**src/rtl/serial_magnitude_comparator.sv**
```systemverilog
// serial_magnitude_comparator: bit-serial, MSB-first unsigned magnitude
// comparator with a start/busy/done handshake. One operand bit pair is
// examined per clock. All outputs are registered.
//
// Optional build macro: SERIAL_CMP_EARLY_EXIT_EN
//   undefined (default): fixed WIDTH-cycle latency regardless of data.
//   defined            : finish on the first differing bit, so a difference
//                        at bit i takes WIDTH-i cycles. Equal operands still
//                        take WIDTH cycles.
module serial_magnitude_comparator #(
  parameter  int WIDTH = 8,
  localparam int CNT_W = $clog2(WIDTH)
) (
  input  logic             clk,
  input  logic             reset_n,
  input  logic             start,
  input  logic [WIDTH-1:0] a,
  input  logic [WIDTH-1:0] b,
  output logic             busy,
  output logic             done,
  output logic             a_gt_b,
  output logic             a_lt_b,
  output logic             a_eq_b
);

  typedef enum logic [1:0] {IDLE, SHIFT, DONE} state_e;

  state_e           state_q, state_d;
  logic [WIDTH-1:0] sa_q, sa_d, sb_q, sb_d;
  logic [CNT_W-1:0] cnt_q, cnt_d;
  logic             decided_q, decided_d;
  logic             busy_q, busy_d, done_q, done_d;
  logic             gt_q, gt_d, lt_q, lt_d, eq_q, eq_d;
  logic             diff;

  assign diff = sa_q[WIDTH-1] ^ sb_q[WIDTH-1];

  // Next-state and datapath: load on accepted start, shift/compare in SHIFT.
  always_comb begin
    state_d   = state_q;
    sa_d      = sa_q;
    sb_d      = sb_q;
    cnt_d     = cnt_q;
    decided_d = decided_q;
    busy_d    = busy_q;
    done_d    = 1'b0;
    gt_d      = gt_q;
    lt_d      = lt_q;
    eq_d      = eq_q;
    case (state_q)
      // DONE accepts a start exactly like IDLE, giving back-to-back operation.
      IDLE, DONE: begin
        busy_d  = 1'b0;
        state_d = IDLE;
        if (start) begin
          sa_d      = a;
          sb_d      = b;
          cnt_d     = CNT_W'(WIDTH-1);
          decided_d = 1'b0;
          gt_d      = 1'b0;
          lt_d      = 1'b0;
          eq_d      = 1'b0;
          busy_d    = 1'b1;
          state_d   = SHIFT;
        end
      end
      SHIFT: begin
        sa_d  = {sa_q[WIDTH-2:0], 1'b0};
        sb_d  = {sb_q[WIDTH-2:0], 1'b0};
        cnt_d = cnt_q - CNT_W'(1);
        // The decided flag freezes the first (most significant) difference.
        if (!decided_q && diff) begin
          gt_d      = sa_q[WIDTH-1];
          lt_d      = sb_q[WIDTH-1];
          decided_d = 1'b1;
`ifdef SERIAL_CMP_EARLY_EXIT_EN
          done_d    = 1'b1;
          busy_d    = 1'b0;
          state_d   = DONE;
`endif
        end
        if (cnt_q == '0) begin
          // Last bit: equality only if no bit, including this one, differed.
          if (!decided_q && !diff) eq_d = 1'b1;
          done_d  = 1'b1;
          busy_d  = 1'b0;
          state_d = DONE;
        end
      end
      default: begin
        busy_d  = 1'b0;
        state_d = IDLE;
      end
    endcase
  end

  // State and datapath registers; reset abandons any comparison in flight.
  always_ff @(posedge clk or negedge reset_n) begin
    if (!reset_n) begin
      state_q   <= IDLE;
      sa_q      <= '0;
      sb_q      <= '0;
      cnt_q     <= '0;
      decided_q <= 1'b0;
      busy_q    <= 1'b0;
      done_q    <= 1'b0;
      gt_q      <= 1'b0;
      lt_q      <= 1'b0;
      eq_q      <= 1'b0;
    end else begin
      state_q   <= state_d;
      sa_q      <= sa_d;
      sb_q      <= sb_d;
      cnt_q     <= cnt_d;
      decided_q <= decided_d;
      busy_q    <= busy_d;
      done_q    <= done_d;
      gt_q      <= gt_d;
      lt_q      <= lt_d;
      eq_q      <= eq_d;
    end
  end

  assign busy   = busy_q;
  assign done   = done_q;
  assign a_gt_b = gt_q;
  assign a_lt_b = lt_q;
  assign a_eq_b = eq_q;

endmodule

```
**config.mk**
```make
export PLATFORM = asap7
export DESIGN_NAME = serial_magnitude_comparator
export DESIGN_NICKNAME = d
export VERILOG_FILES = /design/src/rtl/serial_magnitude_comparator.sv
export SDC_FILE = /design/constraint.sdc
export NUM_CORES = 1
export LEC_CHECK = 0
export BUFFER_PORTS_ARGS = -buffer_cell BUFx2_ASAP7_75t_R
export CORE_UTILIZATION = 50
export CORNER = BC
export DETAILED_ROUTE_END_ITERATION = 8
export GPL_ROUTABILITY_DRIVEN = 0
export HOLD_SLACK_MARGIN = 2.0
export PLACE_DENSITY = 0.77
export SLEW_MARGIN = 20
export SYNTH_ARGS = -nofsm -noshare
export SYNTH_HDL_FRONTEND = slang
export SYNTH_SLANG_ARGS = --single-unit
```
**constraint.sdc**
```tcl
# times in ps, capacitances in fF
create_clock -name clk -period 180 [get_ports clk]
set_clock_uncertainty 10 [all_clocks]
set_input_delay 54 -clock clk [delete_from_list [all_inputs] [get_ports clk]]
set_output_delay 54 -clock clk [all_outputs]
set_load 0.5 [all_outputs]
```
-- Yosys cells after proc, flatten, opt, wreduce, memory -nomap -nowiden
Index checks and enable logic that the tools add are counted.
- input port bits: 19
- flip-flop bits (word level): 27
- logic and storage cells: 53
- output and inout bits: 5
- reduce and logical (&&, ||, !) cells: 11
- bitwise operators: 1
- mux-type cells: 24
- add/subtract/negate cells: 1
- eq/ne operators: 6
- operator list (operator ; count):
    $pmux W8 S2 ; 2
    $mux W8 ; 2
    $mux W1 ; 11
    $pmux W1 S2 ; 5
    $ne A2 B2 Y1 const B ; 4
    $pmux W3 S2 ; 1
    $pmux W2 S2 ; 1
    $reduce_and A4 Y1 ; 1
    $logic_not A3 Y1 ; 1
    $mux W3 ; 1
    $reduce_and A3 Y1 ; 1
    $sub A3 B1 Y3 const B ; 1
    $eq A2 B1 Y1 const B ; 1
    $eq A2 B2 Y1 const B ; 1
    $logic_and A1 B1 Y1 ; 2
    $logic_not A1 Y1 ; 2
    $logic_not A2 Y1 ; 1
    $mux W2 ; 1
    $reduce_and A2 Y1 ; 1
    $reduce_bool A2 Y1 ; 1
    $reduce_or A2 Y1 ; 1
    $xor A1 B1 Y1 ; 1

-- Depth between registers and ports, before layout
Gate-level depths: netlist of run 1.
- depth in word-level cells: 6
- depth in mapped cells: 5
- gate-level depth less buffers: 4

-- Worst setup path before layout of run 1
Ideal clock, no wire load.
- kind: register -> register
- from: register busy (netlist name)
- to: register sa_q[7]
- arrival time: 133.6 ps
- path slack: 21.8 ps
- stages on the path, launching flop included: 6
- library setup time: 14.6 ps
- clock period less this slack: 158.2 ps
- required time: 155.4 ps
- buffers on the path: 1
- cell sequence: DFFASRHQNx1 -> AND2x6 -> INVx8 -> AND2x4 -> BUFx12f -> AO21x2
- RTL lines (what ; RTL line ; RTL):
    to (signal assigned) ; 101 ; sa_q <= '0;
    to (signal assigned) ; 112 ; sa_q <= sa_d;
    to (decl) ; 29 ; logic [WIDTH-1:0] sa_q, sa_d, sb_q, sb_d;

-- Worst setup path in the final report of run 1
- from: register busy_q, in the netlist busy
- to: output busy
- RTL lines (what ; RTL line ; RTL):
    from (decl) ; 32 ; logic busy_q, busy_d, done_q, done_d;
    from (signal assigned) ; 116 ; busy_q <= busy_d;
    to (decl) ; 19 ; output logic busy,
No word-level cell between the ends.

==> results.json, run 1 <==
{
  "synthTopCellsByArea": "DFFASRHQNx1 53%, AO32x1 9.5%, AO21x2 5.5%",
  "total_leakage_power_uw": 0.00998,
  "cts_num_sinks": 26,
  "clockBufferDepth": 2,
  "grt_pass1_vias": 1187,
  "powerDensity_nw_per_um2": 45800,
  "wl_m2_um": 115,
  "synth_seq_cells": 26,
  "syn_inst": 113,
  "relSlewSlack_pct": 72.2,
  "wirelength_um": 326,
  "cts_htree_levels": 1,
  "synth-seq-area-share_pct": 53.4,
  "slew_viol_final": 0,
  "grt_max_degree": 27,
  "slowest_delay_ps": 54,
  "drcViolationCount": 0,
  "cts-buffers-inserted": 3,
  "min_path_type": "in2async",
  "cts_tree": "built",
  "cp_cell_sequence": "INVx3 -> BUFx3",
  "synth_area_um2": 18.5,
  "num-nets-final": 187,
  "ios": 24,
  "start_util_pct": 51.4,
  "crit_buf_inv": 2,
  "outcome": "completed",
  "ir_drop_mv": 11.5,
  "design.core.area_um2": 35.9,
  "synth_ff_type": "DFFASRHQNx1",
  "cp_data_required_time_ps": 116,
  "num_antenna_cells": 0,
  "seqCellArea_um2": 9.86,
  "m4_length_um": 32,
  "detail_route.wl_per_cell_um": 1.55,
  "die_w_um": 8.08,
  "hold_ws_ps": 12.4,
  "async_reset_ff_share_pct": 100,
  "netlist_top_cells_count": "26 x DFFASRHQNx1, 20 x INVx1, 15 x AO32x1",
  "yosysWarnings": 1,
  "rows": 22,
  "drv_cap": 0,
  "worstSetupPathType": "reg2out",
  "finalSetupTns_ps": 0,
  "hpwl_um": 241,
  "path_clk_slew_ps": 32,
  "finalHoldViolCount": 0,
  "fp.dieH_um": 8.08,
  "grt-ovfl-total": 0,
  "post-route-util_pct": 63.1,
  "worstSetupStartpointType": "flip-flop",
  "yosysUniqueCellTypes": 30,
  "rsz0062_at_grt": "true",
  "worst_path_max_delay_cell": "DFFASRHQNx1",
  "drt_pass1_iterations": 4,
  "fmax_mhz": 5620,
  "multi_input_area_um2": 6.78,
  "drtIter0Drc": 42,
  "critPathMaxFanout": 2,
  "fin_area_um2": 22.7,
  "period_minus_slack_ps": 178,
  "routed-via-count": 1297,
  "port-buffer-count": 23,
  "post-route-period-util_pct": 98.8,
  "synth.top_cell.area_share_pct": 53.4,
  "dieArea_um2": 65.2,
  "tightest_slew_ps": 89.0,
  "layout-drive-gt1-share_pct": 35.9,
  "ant_nets": 0,
  "cp.arrival_ps": 114,
  "worstSetupEndpointType": "primary output",
  "r2r_cells": 5,
  "crit_family": "flip-flops",
  "yosysTopAreaCell": "DFFASRHQNx1",
  "root_buffer": "BUFx2",
  "yosysMostFrequentCell": "DFFASRHQNx1",
  "cp.depth": 2,
  "grt_pass1_wl_um": 548,
  "nFillCells": 194,
  "wl_m3_um": 165,
  "track_usage_pct": 6.54,
  "avgSynthCellArea_um2": 0.163,
  "clkLatencyLatePin_ps": 37,
  "areaGrowthSynthToFinish_pct": 22.8,
  "finalSetupViolCount": 0,
  "placed_area_um2": 22.1,
  "vias_per_cell": 6.15,
  "p_total_uw": 1040
}
==> flip-flops by register name (all words and copies together) (netlist names) <==
register,cells
decided_q,1
a_eq_b,1
cnt_q,3
busy,1
sa_q,8
a_gt_b,1
state_q,1
sb_q,8
a_lt_b,1
done,1
==> metal layers <==
| layer | vias up | GRT usage [%] | part of all wire, % |
|---|---|---|---|
| M7 | - | 0 | 0 |
| M6 | 0 | 0 | 0 |
| M2 | 715 | 14.3 | 35 |
| M3 | 88 | 12.6 | 51 |
| M5 | 0 | 2.64 | 4.0 |
| M1 | 480 | - | - |
| M4 | 14 | 2.64 | 9.8 |
==> layout by cell type (no fill, tap or decap) <==
cell type / n
AND2x2: 2
AND2x4: 1
AND2x6: 1
AND3x1: 4
AND4x1: 2
AO21x1: 3
AO21x2: 10
AO221x2: 1
AO22x2: 1
AO32x1: 15
AO33x2: 1
AOI21x1: 2
BUFx2: 25
BUFx3: 7
DFFASRHQNx1: 26
INVx1: 20
INVx3: 2
INVx8: 1
NAND2x1: 4
NAND2x2: 1
NAND3x1: 1
NOR2x1: 2
OA211x2: 3
OAI21x1: 1
OAI22x1: 1
OR2x2: 1
TIEHIx1: 26
XNOR2x2: 2
XOR2x2: 1
==> logic make-up after synthesis <==
logic type                after synthesis  synth area share [%]
other                                   1                 0.237
DFF                                    26                  53.4
buffers and inverters                  27                  10.1
xor gates and xnor gates                3                  2.61
and+or+nand+nor                        18                  10.2
AOI/OAI and AO/OA                      38                  23.5
==> layout make-up <==
cell class	instances	share of cell area, %
clock inverters	1	0.322
tie cells	26	5.02
repair buffers	29	9.78
flip-flops and latches	26	43.5
well taps	44	5.66
clock buffers	3	0.965
inverters	22	4.83
multi-input cells	60	29.9
==> metrics by stage <==
stage	setup slack (ps)	std cells
after CTS	1.28	210
after global placement	8.08	204
after global routing	-1.58	211
final	2.20	211
after floorplan	21.8	138
after detailed placement	6.90	204
==> power breakdown <==
group | internal [uW] | switching (uW) | leakage [uW]
Clock | 26.2 | 66.3 | 0.000179
Combinational | 291 | 243 | 0.00684
Sequential | 348 | 63.4 | 0.00296
Total | 665 | 373 | 0.00998
==> what timing repair did <==
item | CTS | global route
cloned | 0 | 1
setup buffers | 2 | 0
endpoints found under the setup margin | 1 | 4
hold buffers | 0 | 0
resized for setup | 0 | 1
==> worst paths after layout <==
path                                          start             endpoint  slack [ps]
worst max register to register     busy$_DFFE_PN0P_  sb_q[6]$_DFFE_PN0P_           4
worst min register to register  sa_q[0]$_DFFE_PN0P_  sa_q[1]$_DFFE_PN0P_          29
min in group clk                               a[0]  sa_q[0]$_DFFE_PN0P_          17
max in group asynchronous                   reset_n     busy$_DFFE_PN0P_         124
worst min-delay path                        reset_n  sb_q[5]$_DFFE_PN0P_          12
worst max-delay path               busy$_DFFE_PN0P_                 busy           2
Note: power is estimated with default switching activity, not from simulation.
==> inputs of run 2 (changes only) <==
- BUFFER_PORTS_ARGS: -buffer_cell BUFx2_ASAP7_75t_R -> not set
- DONT_BUFFER_PORTS: not set -> 1
- GPL_TIMING_DRIVEN: not set -> 0
- PLACE_DENSITY: 0.77 -> 0.72
==> results.json, run 2 (synthesized netlist as in run 1, its figures left out) <==
{
  "outcome": "finished with violations",
  "failed_checks": "negative setup slack",
  "ir_drop_mv": 12.0,
  "rsz0062_at_grt": "true",
  "finalSetupTns_ps": -1.24,
  "grt-ovfl-total": 0,
  "drt_pass1_iterations": 4,
  "worstSetupPathType": "reg2out",
  "grt_pass1_wl_um": 532,
  "cts-buffers-inserted": 3,
  "combPwrFrac_pct": 53.2,
  "num-nets-final": 174,
  "nFillCells": 195,
  "ios": 24,
  "tightest_slew_ps": 87.2,
  "routed-via-count": 1263,
  "areaGrowthSynthToFinish_pct": 20.3,
  "post-route-period-util_pct": 101,
  "fmax_mhz": 5520,
  "pwr-share-clk_pct": 8.9,
  "crit_buf_inv": 2,
  "cts_num_sinks": 26,
  "reg.largest.list": "sa_q: 8 flops, sb_q: 8 flops, cnt_q: 3 flops",
  "period_minus_slack_ps": 181,
  "track_usage_pct": 6.55,
  "clkLatencyLatePin_ps": 38,
  "die_w_um": 8.08,
  "worstSetupEndpointType": "primary output",
  "fin_ws_ps": -1.24,
  "critPathMaxFanout": 5,
  "dp.cells": 182,
  "start_util_pct": 51.4,
  "num_antenna_cells": 0,
  "hpwl_um": 231,
  "fp.dieH_um": 8.08,
  "port-buffer-count": 0,
  "cp_cell_sequence": "INVx3 -> BUFx6f",
  "layout-drive-gt1-share_pct": 30.5,
  "final-instance-count-excl-fill": 198,
  "switching_share_pct": 35.3,
  "slew_viol_final": 0,
  "total_leakage_power_uw": 0.0102,
  "dieArea_um2": 65.2,
  "min_path_type": "in2reg",
  "cp.arrival_ps": 117,
  "p_total_uw": 1070,
  "final_cell_mix": "26 x DFFASRHQNx1, 26 x TIEHIx1, 20 x INVx1",
  "finalSetupViolCount": 1,
  "design.core.area_um2": 35.9,
  "worst_path_max_delay_cell": "DFFASRHQNx1",
  "switching_power_uw": 379,
  "drtIter0Drc": 27,
  "clockBufferDepth": 2,
  "seqPwrFrac_pct": 37.9,
  "relSlewSlack_pct": 72.8,
  "vias_per_cell": 6.38,
  "drv_cap": 0,
  "path_clk_slew_ps": 34,
  "wirelength_um": 336,
  "detail_route.wl_per_cell_um": 1.70,
  "cts_tree": "built",
  "cp_data_required_time_ps": 116,
  "r2r_slack_ps": 5,
  "crit_family": "flip-flops",
  "drcViolationCount": 0,
  "finalHoldViolCount": 0,
  "slowest_delay_ps": 54,
  "powerDensity_nw_per_um2": 48300,
  "cts_htree_levels": 1,
  "rows": 22,
  "root_buffer": "BUFx2",
  "grt_max_degree": 27,
  "grt_pass1_vias": 1129,
  "worstSetupStartpointType": "flip-flop",
  "intPower_uw": 693,
  "ant_nets": 0
}
==> run 2: timing repair <==
item	4_1_cts	5_1_grt
hold endpoints to repair	26	0
pin swaps	0	2
hold buffers	1	0
endpoints found under the setup margin	1	11
setup buffers	3	7
resized for setup	2	0
gates cloned	1	0
==> run 2: final timing paths <==
path                                startpoint                     to  cells past startpoint
setup / recovery              busy$_DFFE_PN0P_                   busy                      2
hold / removal                            b[0]    sb_q[0]$_DFFE_PN0P_                      1
setup reg to reg              busy$_DFFE_PN0P_    sa_q[7]$_DFFE_PN0P_                      6
hold reg to reg            sa_q[1]$_DFFE_PN0P_    sa_q[2]$_DFFE_PN0P_                      1
max in group asynchronous              reset_n  decided_q$_DFFE_PN0P_                      1
min in group asynchronous              reset_n    sa_q[3]$_DFFE_PN0P_                      1
==> run 2: layout make-up <==
cell class              count  area, um^2  area share, %
flip-flops and latches     26        9.86           44.4
multi-input cells          59        6.69           30.1
well taps                  44        1.28           5.78
tie cells                  26        1.14           5.12
inverters                  22        1.09           4.92
repair buffers             12        1.02           4.60
plain buffers               5       0.831           3.74
clock buffers               3       0.219          0.985
clock inverters             1      0.0729          0.328
==> run 2: worst reg2reg max path: cells and delay by family (launching register included) <==
kind,cells,stage delay [ps]
AO/OA/AOI/OAI,1,17
buffers and inverters,3,45
flip-flops,1,53
AND/OR/NAND/NOR,2,38
==> run 2: power groups by stage <==
stage / combinational, uW / clock [uW] / sequential [uW]
2_1_floorplan: 468 / 0 / 409
6_report: 570 / 95.2 / 406
3_5_place_dp: 506 / 0 / 416
3_3_place_gp: 498 / 0 / 414
4_1_cts: 542 / 96.9 / 406
5_1_grt: 594 / 102 / 412
==> run 2: stage by stage <==
stage	hold WS [ps]	setup WS, ps	utilization [%]	area [um^2]
floorplan	27.1	21.8	-	19.6
global placement	27.6	13.1	58.0	20.8
detailed placement	27.8	12.6	58.0	20.8
CTS	5.23	-0.561	60.1	21.6
global route	3.60	-5.30	61.8	22.2
finish	4.91	-1.24	61.8	22.2
==> run 2: routing by layer <==
layer | up-vias | wire length [um] | global-route usage, % | part of all wire, %
M7 | - | 0 | 0 | 0
M6 | 0 | 0 | 0 | 0
M5 | 0 | 20 | 2.97 | 6.0
M4 | 19 | 40 | 2.52 | 12
M3 | 95 | 170 | 13.1 | 51
M2 | 696 | 105 | 13.7 | 31
M1 | 453 | - | - | -
